## config.mk

```make
export PLATFORM = asap7
export DESIGN_NAME = parser_frame_sequencer
export DESIGN_NICKNAME = d
export VERILOG_FILES = /design/src/rtl/parser_frame_sequencer_pkg.sv /design/src/rtl/parser_frame_sequencer_watchdog.sv /design/src/rtl/parser_frame_sequencer.sv
export SDC_FILE = /design/constraint.sdc
export NUM_CORES = 1
export LEC_CHECK = 0
export BUFFER_PORTS_ARGS = -buffer_cell BUFx2_ASAP7_75t_R
export CAP_MARGIN = 15
export CORE_MARGIN = 1
export CORE_UTILIZATION = 48
export CORNER = BC
export CTS_BUF_LIST = BUFx8_ASAP7_75t_R
export CTS_CLUSTER_DIAMETER = 50
export DETAILED_ROUTE_END_ITERATION = 8
export PLACE_DENSITY_LB_ADDON = 0.08
export SETUP_SLACK_MARGIN = 5.0
export SLEW_MARGIN = 20
export SYNTH_ARGS = -nofsm -noshare
export SYNTH_HDL_FRONTEND = slang
export SYNTH_HIERARCHICAL = 1
export SYNTH_MINIMUM_KEEP_SIZE = 0
export SYNTH_SLANG_ARGS = --single-unit
```

## constraint.sdc

```tcl
# times in ps, capacitances in fF
create_clock -name aclk -period 487 [get_ports aclk]
set_input_delay 48.7 -clock aclk [delete_from_list [all_inputs] [get_ports aclk]]
set_output_delay 48.7 -clock aclk [all_outputs]
set_load 5 [all_outputs]
```

## src/rtl/parser_frame_sequencer_pkg.sv

```systemverilog
// Shared types and constants for the Ethernet/IPv4 frame sequencer.
package parser_frame_sequencer_pkg;

    localparam int unsigned SEQ_DATA_W    = 64;
    localparam int unsigned ETH_HDR_LEN   = 14;
    // Beats that carry any Ethernet header byte (ceil(hdr_bits / data_w)).
    localparam int unsigned ETH_HDR_BEATS = (ETH_HDR_LEN * 8 + SEQ_DATA_W - 1) / SEQ_DATA_W;

    typedef enum logic [1:0] {
        IPV4_OK  = 2'd0,
        NON_IPV4 = 2'd1,
        RUNT     = 2'd2,
        TIMEOUT  = 2'd3
    } frame_status_e;

    typedef enum logic [2:0] {
        IDLE      = 3'd0,
        ETH       = 3'd1,
        WAIT_TYPE = 3'd2,
        REPLAY    = 3'd3,
        IPV4      = 3'd4,
        PAYLOAD   = 3'd5,
        DROP      = 3'd6
    } seq_state_e;

endpackage

```

## src/rtl/parser_frame_sequencer_watchdog.sv

```systemverilog
// Clearable saturating cycle counter; terminal count flags a missing done pulse.
module parser_frame_sequencer_watchdog #(
    parameter int unsigned TIMEOUT_CYC = 64
) (
    input  logic i_clk,
    input  logic i_rst_n,
    input  logic i_clear,
    input  logic i_en,
    output logic o_tc_c
);

    localparam int unsigned CW = (TIMEOUT_CYC > 1) ? $clog2(TIMEOUT_CYC) : 1;
    localparam logic [CW-1:0] TC_VAL = CW'(TIMEOUT_CYC - 1);

    logic [CW-1:0] r_cnt;

    // Count enabled cycles since the last clear, holding at the terminal value
    always_ff @(posedge i_clk or negedge i_rst_n) begin
        if (!i_rst_n) begin
            r_cnt <= '0;
        end else if (i_clear) begin
            r_cnt <= '0;
        end else if (i_en && (r_cnt != TC_VAL)) begin
            r_cnt <= r_cnt + CW'(1);
        end
    end

    assign o_tc_c = i_en && (r_cnt == TC_VAL);

endmodule

```

## src/rtl/parser_frame_sequencer.sv

```systemverilog
// Frame-level steering between the Ethernet and IPv4 header parsers:
// feeds the Ethernet parser, holds the boundary beat until EtherType is
// known, replays it to the IPv4 parser, then drains or drops the frame.
module parser_frame_sequencer
    import parser_frame_sequencer_pkg::*;
#(
    parameter int unsigned DATA_W      = SEQ_DATA_W,
    parameter int unsigned ETH_BEATS   = ETH_HDR_BEATS,
    parameter int unsigned TIMEOUT_CYC = 64,
    parameter int unsigned CNT_W       = 32
) (
    input  logic              aclk,
    input  logic              aresetn,
    input  logic [DATA_W-1:0] s_axis_tdata,
    input  logic              s_axis_tvalid,
    input  logic              s_axis_tlast,
    output logic              s_axis_tready,
    output logic              eth_tvalid,
    input  logic              eth_tready,
    input  logic              eth_done,
    input  logic              is_ipv4,
    output logic [DATA_W-1:0] ip_tdata,
    output logic              ip_tvalid,
    output logic              ip_tlast,
    input  logic              ip_tready,
    input  logic              ipv4_done,
    output logic              frame_done,
    output logic [1:0]        frame_status,
    output logic [CNT_W-1:0]  stat_ipv4_cnt,
    output logic [CNT_W-1:0]  stat_drop_cnt,
    output logic              busy
);

    localparam int unsigned BEAT_W = (ETH_BEATS > 1) ? $clog2(ETH_BEATS) : 1;
    localparam logic [BEAT_W-1:0] LAST_ETH_BEAT = BEAT_W'(ETH_BEATS - 1);

    seq_state_e        r_state;
    seq_state_e        w_next_state;
    logic [BEAT_W-1:0] r_beat;
    logic [DATA_W-1:0] r_hold_data;
    logic              r_hold_last;
    frame_status_e     r_drop_status;
    logic              r_frame_done;
    frame_status_e     r_frame_status;
    logic [CNT_W-1:0]  r_ipv4_cnt;
    logic [CNT_W-1:0]  r_drop_cnt;

    logic              w_xfer;
    logic              w_tlast_xfer;
    logic              w_timeout;
    logic              w_wd_en;
    logic              w_state_change;
    logic              w_hold_load;
    logic              w_drop_load;
    frame_status_e     w_drop_status;
    logic              w_fin;
    frame_status_e     w_fin_status;

    assign w_xfer         = s_axis_tvalid && s_axis_tready;
    assign w_tlast_xfer   = w_xfer && s_axis_tlast;
    assign w_state_change = (r_state != w_next_state);

    // Watchdog restarts on every state entry and runs only while a done pulse is awaited
    parser_frame_sequencer_watchdog #(
        .TIMEOUT_CYC (TIMEOUT_CYC)
    ) u_watchdog (
        .i_clk   (aclk),
        .i_rst_n (aresetn),
        .i_clear (w_state_change),
        .i_en    (w_wd_en),
        .o_tc_c  (w_timeout)
    );

    // State register
    always_ff @(posedge aclk or negedge aresetn) begin
        if (!aresetn) begin
            r_state <= IDLE;
        end else begin
            r_state <= w_next_state;
        end
    end

    // Next state plus frame-termination and latch decisions; done pulses win over timeout
    always_comb begin
        w_next_state  = r_state;
        w_hold_load   = 1'b0;
        w_drop_load   = 1'b0;
        w_drop_status = NON_IPV4;
        w_fin         = 1'b0;
        w_fin_status  = IPV4_OK;
        case (r_state)
            IDLE: begin
                if (s_axis_tvalid) begin
                    w_next_state = ETH;
                end
            end
            ETH: begin
                if (w_xfer) begin
                    if (r_beat == LAST_ETH_BEAT) begin
                        w_hold_load  = 1'b1;
                        w_next_state = WAIT_TYPE;
                    end else if (s_axis_tlast) begin
                        w_fin        = 1'b1;
                        w_fin_status = RUNT;
                        w_next_state = IDLE;
                    end
                end
            end
            WAIT_TYPE: begin
                if (eth_done) begin
                    if (is_ipv4) begin
                        if (r_hold_last) begin
                            w_fin        = 1'b1;
                            w_fin_status = RUNT;
                            w_next_state = IDLE;
                        end else begin
                            w_next_state = REPLAY;
                        end
                    end else if (r_hold_last) begin
                        w_fin        = 1'b1;
                        w_fin_status = NON_IPV4;
                        w_next_state = IDLE;
                    end else begin
                        w_drop_load   = 1'b1;
                        w_drop_status = NON_IPV4;
                        w_next_state  = DROP;
                    end
                end else if (w_timeout) begin
                    if (r_hold_last) begin
                        w_fin        = 1'b1;
                        w_fin_status = TIMEOUT;
                        w_next_state = IDLE;
                    end else begin
                        w_drop_load   = 1'b1;
                        w_drop_status = TIMEOUT;
                        w_next_state  = DROP;
                    end
                end
            end
            REPLAY: begin
                if (ip_tready) begin
                    w_next_state = IPV4;
                end
            end
            IPV4: begin
                if (ipv4_done) begin
                    if (w_tlast_xfer) begin
                        w_fin        = 1'b1;
                        w_fin_status = IPV4_OK;
                        w_next_state = IDLE;
                    end else begin
                        w_next_state = PAYLOAD;
                    end
                end else if (w_tlast_xfer) begin
                    w_fin        = 1'b1;
                    w_fin_status = RUNT;
                    w_next_state = IDLE;
                end else if (w_timeout) begin
                    w_drop_load   = 1'b1;
                    w_drop_status = TIMEOUT;
                    w_next_state  = DROP;
                end
            end
            PAYLOAD: begin
                if (w_tlast_xfer) begin
                    w_fin        = 1'b1;
                    w_fin_status = IPV4_OK;
                    w_next_state = IDLE;
                end
            end
            DROP: begin
                if (w_tlast_xfer) begin
                    w_fin        = 1'b1;
                    w_fin_status = r_drop_status;
                    w_next_state = IDLE;
                end
            end
            default: begin
                w_next_state = IDLE;
            end
        endcase
    end

    // Stream steering: which parser sees the beat and whose ready backs the input
    always_comb begin
        s_axis_tready = 1'b0;
        eth_tvalid    = 1'b0;
        ip_tdata      = '0;
        ip_tvalid     = 1'b0;
        ip_tlast      = 1'b0;
        w_wd_en       = 1'b0;
        case (r_state)
            ETH: begin
                eth_tvalid    = s_axis_tvalid;
                s_axis_tready = eth_tready;
            end
            WAIT_TYPE: begin
                w_wd_en = 1'b1;
            end
            REPLAY: begin
                ip_tvalid = 1'b1;
                ip_tdata  = r_hold_data;
            end
            IPV4: begin
                ip_tdata      = s_axis_tdata;
                ip_tvalid     = s_axis_tvalid;
                ip_tlast      = s_axis_tlast;
                s_axis_tready = ip_tready;
                w_wd_en       = 1'b1;
            end
            PAYLOAD, DROP: begin
                s_axis_tready = 1'b1;
            end
            default: begin
            end
        endcase
    end

    // Ethernet beat counter, boundary-beat hold register and drop-status latch
    always_ff @(posedge aclk or negedge aresetn) begin
        if (!aresetn) begin
            r_beat        <= '0;
            r_hold_data   <= '0;
            r_hold_last   <= 1'b0;
            r_drop_status <= IPV4_OK;
        end else begin
            if (r_state == IDLE) begin
                r_beat <= '0;
            end else if ((r_state == ETH) && w_xfer) begin
                r_beat <= r_beat + BEAT_W'(1);
            end
            if (w_hold_load) begin
                r_hold_data <= s_axis_tdata;
                r_hold_last <= s_axis_tlast;
            end
            if (w_drop_load) begin
                r_drop_status <= w_drop_status;
            end
        end
    end

    // Registered per-frame status pulse and wrapping frame statistics
    always_ff @(posedge aclk or negedge aresetn) begin
        if (!aresetn) begin
            r_frame_done   <= 1'b0;
            r_frame_status <= IPV4_OK;
            r_ipv4_cnt     <= '0;
            r_drop_cnt     <= '0;
        end else begin
            r_frame_done <= w_fin;
            if (w_fin) begin
                r_frame_status <= w_fin_status;
                if (w_fin_status == IPV4_OK) begin
                    r_ipv4_cnt <= r_ipv4_cnt + CNT_W'(1);
                end else begin
                    r_drop_cnt <= r_drop_cnt + CNT_W'(1);
                end
            end
        end
    end

    assign frame_done    = r_frame_done;
    assign frame_status  = r_frame_status;
    assign stat_ipv4_cnt = r_ipv4_cnt;
    assign stat_drop_cnt = r_drop_cnt;
    assign busy          = (r_state != IDLE);

endmodule

```

==> results.md, run 1 <==
- Worst slew margin: 0.544
- Row cnt: 56
- Total number of vias: 8666
- CP required: 521 ps
- Synth area leaders: DFFASRHQNx1 (48%), AO32x1 (6.7%), AND2x2 (5.9%), AO21x1 (5.9%), INVx1 (5.9%)
- IO Pins: 209
- Outcome: finished clean
- Drt pass-1 iters: 4
- Setup Viol. Count Final: 0
- Flops & latches, synth: 144
- Worst-Skew Late Latency: 49 ps
- # diodes: 0
- Yosys cell types: 35
- Pins Over Slew Limit: 0
- Post-synth top area cell: DFFASRHQNx1
- CP endpoint kind: flip-flop
- Reg2reg setup slack: around 79 ps
- Share of cells above drive strength 1: 0.347
- Pin count of the biggest net entering global routing: 75
- Vias per cell: 6.94
- Fmax: 2450 MHz
- Die width: 17.4 um
- Mapped Cells: 798
- Setup TNS: 0 ps
- Crit share post-route: 0.838
- Total clock sinks: 144
- IO buf count: around 210
- Die H: 17.4 um
- CTS Buf Count: 17
- Dpl cell area: 135 um^2
- H-Tree Depth: 4
- Gpl congestion: 0.564
- Placeable Area: 232 um^2
- Starting DRT DRC Count: 234
- Vias in the first global route: 8072
- Residual DRC: 0
- Die area: a little over 300 um^2
- Leading cell types in the layout, fill and taps excluded: BUFx2 (207), INVx1 (155), DFFASRHQNx1 (144), TIEHIx1 (144)
- Data arrival, critical path: 442 ps
- WL final: 2440 um
- Setup Crit Path Kind: reg -> reg
- CTS Hold Buffers Added: 0
- First-pass GRT wire length: between 3000 and 4000 um
- Pre-CTS WS: 88.3 ps
- Cts repair resizes: 0
- GRT Util Overall: 0.0979
- DP Wirelength: around 1700 um
- Yosys warns: 33
- CP peak stage delay: 71 ps
- Design Area, Final: between 100 and 150 um^2
- Clock Skew: 5.13 ps
- Setup crit start kind: flip-flop
- Worst-path clk slew: 14 ps
- PD cells: about 12000 nW/um^2
- Slew @ Worst Pin: about 150 ps
- Pleak: 71.1 nW
- Post-CTS setup buffer count: 0
- Most common cell after layout, fill and taps aside: BUFx2
- Fin util: 0.603
- Final hold violations: 0
- Worst setup margin: 79.1 ps
- Slowest CP cell: DFFASRHQNx1
- Root Driver: BUFx8
- Netlist Area Pre-Place: 113 um^2
- Starting density of the core: 0.489
- DRT antenna net count: 0
- Sequential share of the synthesized area: 0.482
- Clock buffer depth: 2
- Max cap viols: 0
- Post-Synthesis Mean Instance Area: 0.142 um^2
- Layout Nets: 1198
- VDD IR max: 0.00462 V
- Critical path, cell by cell: INVx1 > AND3x1 > OR2x2 > INVx1 > OR3x4 > NOR2x1 > NOR2x1 > OR5x1 > NAND2x1 > AO21x1 > OR5x1 > XNOR2x2
- Unrepaired setup endpoints after global routing: no
- Minimum clock period: 408 ps
- Global route overflow: 0
- Area growth, synth to finish: 23.3%
- CTS tree: done
- Cell family with most CP delay: simple AND/OR/NAND/NOR gates
- Top-area cell type share of the netlist area: 0.482
- Maximum fanout along the worst path: 29
- Hold crit path type: in -> async
- Wire length per cell: 1.95 um
- WP buf/inv: 2
- Pwr Total: 1.66 mW
## through the flow
stage | hold WS [ps] | cells
final | 2.77 | 1249
after global routing | 0.851 | 1249
after CTS | 13.2 | 1248
after detailed placement | 42.1 | 1217
after global placement | 41.9 | 1214
after floorplan | 31.8 | 940
## final timing paths
path                                                     from                       endpoint  cells past startpoint
worst max register to register           r_state[1]$_DFF_PN0_   stat_ipv4_cnt[3]$_DFFE_PN0P_                     12
worst min-delay path                                  aresetn    r_hold_data[18]$_DFFE_PN0P_                      1
worst max-delay path                     r_state[1]$_DFF_PN0_   stat_ipv4_cnt[3]$_DFFE_PN0P_                     12
worst min register to register  stat_ipv4_cnt[31]$_DFFE_PN0P_  stat_ipv4_cnt[31]$_DFFE_PN0P_                      2
min in group aclk                            s_axis_tdata[45]    r_hold_data[45]$_DFFE_PN0P_                      2
max in group asynchronous                             aresetn    frame_status[0]$_DFFE_PN0P_                      3
## Yosys cell counts, drive strengths merged
| library cell | count |
|---|---|
| INV | 154 |
| AND4 | 4 |
| OR3 | 35 |
| AND3 | 8 |
| BUF | 54 |
| AND2 | 77 |
| NAND3 | 1 |
| NOR3 | 1 |
| AOI21 | 8 |
| OR2 | 9 |
| TIEHI | 2 |
| AND5 | 2 |
| AO222 | 1 |
| XNOR2 | 56 |
| OA21 | 6 |
| AOI211 | 4 |
| NAND2 | 10 |
| AO33 | 1 |
| DFFASRHQN | 144 |
| AO21 | 78 |
| OAI21 | 5 |
| OR5 | 24 |
| AO32 | 65 |
| NOR2 | 8 |
| OR4 | 34 |
| OA211 | 6 |
| AO221 | 1 |
## where the power goes
group	internal, mW	switching, mW	leakage [nW]	total, mW
logic	0.275	0.388	51.6	0.663
clock network	0.195	0.170	3.57	0.365
registers	0.564	0.0713	16.0	0.636
total	1.03	0.629	71.1	1.66
## cell type report
cell class | instances | area, um^2
clock inverters | 11 | 0.787
multi-input cells | 444 | 47.8
well taps | 112 | 3.27
flip-flops and latches | 144 | 54.6
fillers | 1383 | 92.1
tie cells | 144 | 6.30
inverters | 154 | 6.75
repair buffers | 220 | 16.8
clock buffers | 20 | 3.50
## logic make-up after synthesis
family	after synthesis	synth area share
flip-flops	144	0.482
AO/OA/AOI/OAI	175	0.163
XOR/XNOR	56	0.0813
other	2	0.000772
AND/OR/NAND/NOR	213	0.178
buffers and inverters	208	0.0956
## sequential cells by signal (all words and copies together), names as in the netlist
register          flops
r_drop_status         2
frame_status          2
r_state               3
r_hold_last           1
r_beat                1
frame_done            1
stat_drop_cnt        32
u_watchdog/r_cnt      6
stat_ipv4_cnt        32
r_hold_data          64
## layer usage
layer | up-vias | GRT usage | routed length, um
M4 | 136 | 0.0418 | 280
M1 | 3200 | - | -
M2 | 4764 | 0.224 | 917
M6 | 0 | 0 | 0
M5 | 0 | 0.0307 | 108
M3 | 566 | 0.188 | 1140
M7 | - | 0 | 0
Note: power is estimated with default switching activity, not from simulation.
==> run 2: changes to the inputs <==
Clock period 487 ps to 385 ps, I/O delays scaled along.
==> results.md, run 2 (synthesis results as in run 1) <==
- Outcome: finished clean (unchanged)
- Total clock sinks: 144 (unchanged)
- Worst-Skew Late Latency: 47 ps (was 49 ps)
- Worst slew margin: 0.449 (was 0.544)
- Die width: 17.4 um (unchanged)
- Largest register FFs: 64 (unchanged)
- Drt pass-1 iters: 4 (unchanged)
- Worst setup margin: 35.1 ps (was 79.1 ps)
- Pins Over Slew Limit: 0 (unchanged)
- Share of cells above drive strength 1: 0.349 (was 0.347)
- Pleak: 70.5 nW (was 71.1 nW)
- Global route overflow: 0 (unchanged)
- FF-to-FF End: u_watchdog/r_cnt[1]$_DFFE_PN0P_ (was stat_ipv4_cnt[3]$_DFFE_PN0P_)
- Fmax: 2860 MHz (was 2450 MHz)
- # diodes: 0 (unchanged)
- Pin count of the biggest net entering global routing: 77 (was 75)
- CTS tree: done (unchanged)
- CP endpoint kind: flip-flop (unchanged)
- Wire length per cell: 1.95 um (about the same)
- Minimum clock period: 350 ps (was 408 ps)
- Starting density of the core: 0.489 (unchanged)
- Reg2reg setup slack: 35 ps (was 79 ps)
- IO Pins: 209 (unchanged)
- Setup Viol. Count Final: 0 (unchanged)
- Root Driver: BUFx8 (unchanged)
- Placeable Area: 232 um^2 (unchanged)
- Die H: 17.4 um (unchanged)
- PD cells: 15100 nW/um^2 (was 11900 nW/um^2)
- H-Tree Depth: 4 (unchanged)
- Crit share post-route: 0.909 (was 0.838)
- Pwr Total: 2.10 mW (was 1.66 mW)
- RR Startpoint: r_state[1]$_DFF_PN0_ (unchanged)
- DRT antenna net count: 0 (unchanged)
- Post-CTS setup buffer count: 0 (unchanged)
- Residual DRC: 0 (unchanged)
- WL final: 2430 um (was 2440 um)
- Setup TNS: 0 ps (unchanged)
- Total number of vias: 8754 (was 8666)
- Final hold violations: 0 (unchanged)
- Worst-path clk slew: 15 ps (was 14 ps)
- Starting DRT DRC Count: 292 (was 234)
- Maximum fanout along the worst path: 5 (was 29)
- CP required: 417 ps (was 521 ps)
- Unrepaired setup endpoints after global routing: no (unchanged)
- DP Wirelength: 1690 um (was 1720 um)
- Largest Register: r_hold_data (unchanged)
- Hold crit path type: in -> async (unchanged)
- GRT Util Overall: 0.0982 (was 0.0979)
- VDD IR max: 0.00590 V (was 0.00462 V)
- Reg2Reg Depth: 15 (was 12)
- Data arrival, critical path: 382 ps (was 442 ps)
- Die area: 302 um^2 (unchanged)
- Vias per cell: 7.01 (was 6.94)
- Layout Nets: 1201 (was 1198)
- Most common cell after layout, fill and taps aside: BUFx2 (unchanged)
- Setup Crit Path Kind: reg -> reg (unchanged)
- Fin util: 0.601 (was 0.603)
- Clock buffer depth: 2 (unchanged)
- IO buf count: 208 (unchanged)
- Row cnt: 56 (unchanged)
- Slew @ Worst Pin: 176 ps (was 146 ps)
- Area growth, synth to finish: 23.0% (was 23.3%)
- Setup crit start kind: flip-flop (unchanged)
- First-pass GRT wire length: 3910 um (was 3900 um)
- Vias in the first global route: 8060 (was 8072)
- Max cap viols: 0 (unchanged)
- Leading cell types in the layout, fill and taps excluded: BUFx2 (208), INVx1 (153), DFFASRHQNx1 (144), TIEHIx1 (144) (was BUFx2 (207), INVx1 (155), DFFASRHQNx1 (144), TIEHIx1 (144))
- Pre-CTS WS: 41.8 ps (was 88.3 ps)
- CTS Buf Count: 17 (unchanged)
- Gpl congestion: 0.578 (was 0.564)
- Clock Skew: 3.42 ps (was 5.13 ps)
## run 2: worst max-delay path by stage
stage | start | endpoint | depth (start not counted)
6_report | r_state[1]$_DFF_PN0_ | u_watchdog/r_cnt[1]$_DFFE_PN0P_ | 15
5_1_grt | r_state[1]$_DFF_PN0_ | u_watchdog/r_cnt[1]$_DFFE_PN0P_ | 15
4_1_cts | r_state[1]$_DFF_PN0_ | u_watchdog/r_cnt[3]$_DFFE_PN0P_ | 15
3_5_place_dp | r_state[1]$_DFF_PN0_ | u_watchdog/r_cnt[3]$_DFFE_PN0P_ | 15
3_3_place_gp | r_state[1]$_DFF_PN0_ | u_watchdog/r_cnt[3]$_DFFE_PN0P_ | 15
2_1_floorplan | r_state[2]$_DFF_PN0_ | u_watchdog/r_cnt[3]$_DFFE_PN0P_ | 17
## run 2: timing repair
item | 4_1_cts | 5_1_grt
hold buffers | 0 | 1
gates resized for setup | 0 | 0
endpoints found under the hold margin | 0 | 1
## run 2: worst max-delay path, cell delays in order, from the launching register on
cell         delay (ps)
DFFASRHQNx1          48
INVx1                15
AND3x1               24
OR2x2                18
INVx1                 9
OR3x4                35
NOR2x1               17
INVx1                14
AO21x1               18
AO221x1              21
AO21x1               19
XNOR2x2              19
OR4x1                30
BUFx3                20
AOI21x1              10
OA21x2               16
## run 2: per-stage QoR
stage | instance area [um^2] | std cells | hold slack (ps)
detailed placement | 135 | 1220 | 42.2
finish | 139 | 1249 | 3.69
global route | 139 | 1249 | 3.75
global placement | 135 | 1220 | 41.7
CTS | 139 | 1248 | 3.53
floorplan | 120 | 940 | 21.6
## run 2: final cells by class
class	instances	area, um^2
Tap cell	112	3.27
Sequential cell	144	54.6
Timing Repair Buffer	223	16.7
Clock inverter	9	0.744
Multi-Input combinational cell	444	47.8
Inverter	154	6.75
Fill cell	1352	92.5
Clock buffer	19	3.32
Tie cell	144	6.30
## run 2: layer usage
layer / global-route usage / up-vias / wire, um
M7: 0 / - / 0
M6: 0 / 0 / 0
M5: 0.0323 / 0 / 113
M4: 0.0433 / 135 / 277
M3: 0.180 / 562 / 1120
M2: 0.232 / 4849 / 928
M1: - / 3208 / -
## run 2: report_power, final
group	switching, mW	total (mW)	internal (mW)
Clock	0.215	0.450	0.235
Combinational	0.501	0.854	0.353
Sequential	0.0808	0.795	0.714
Total	0.796	2.10	1.30
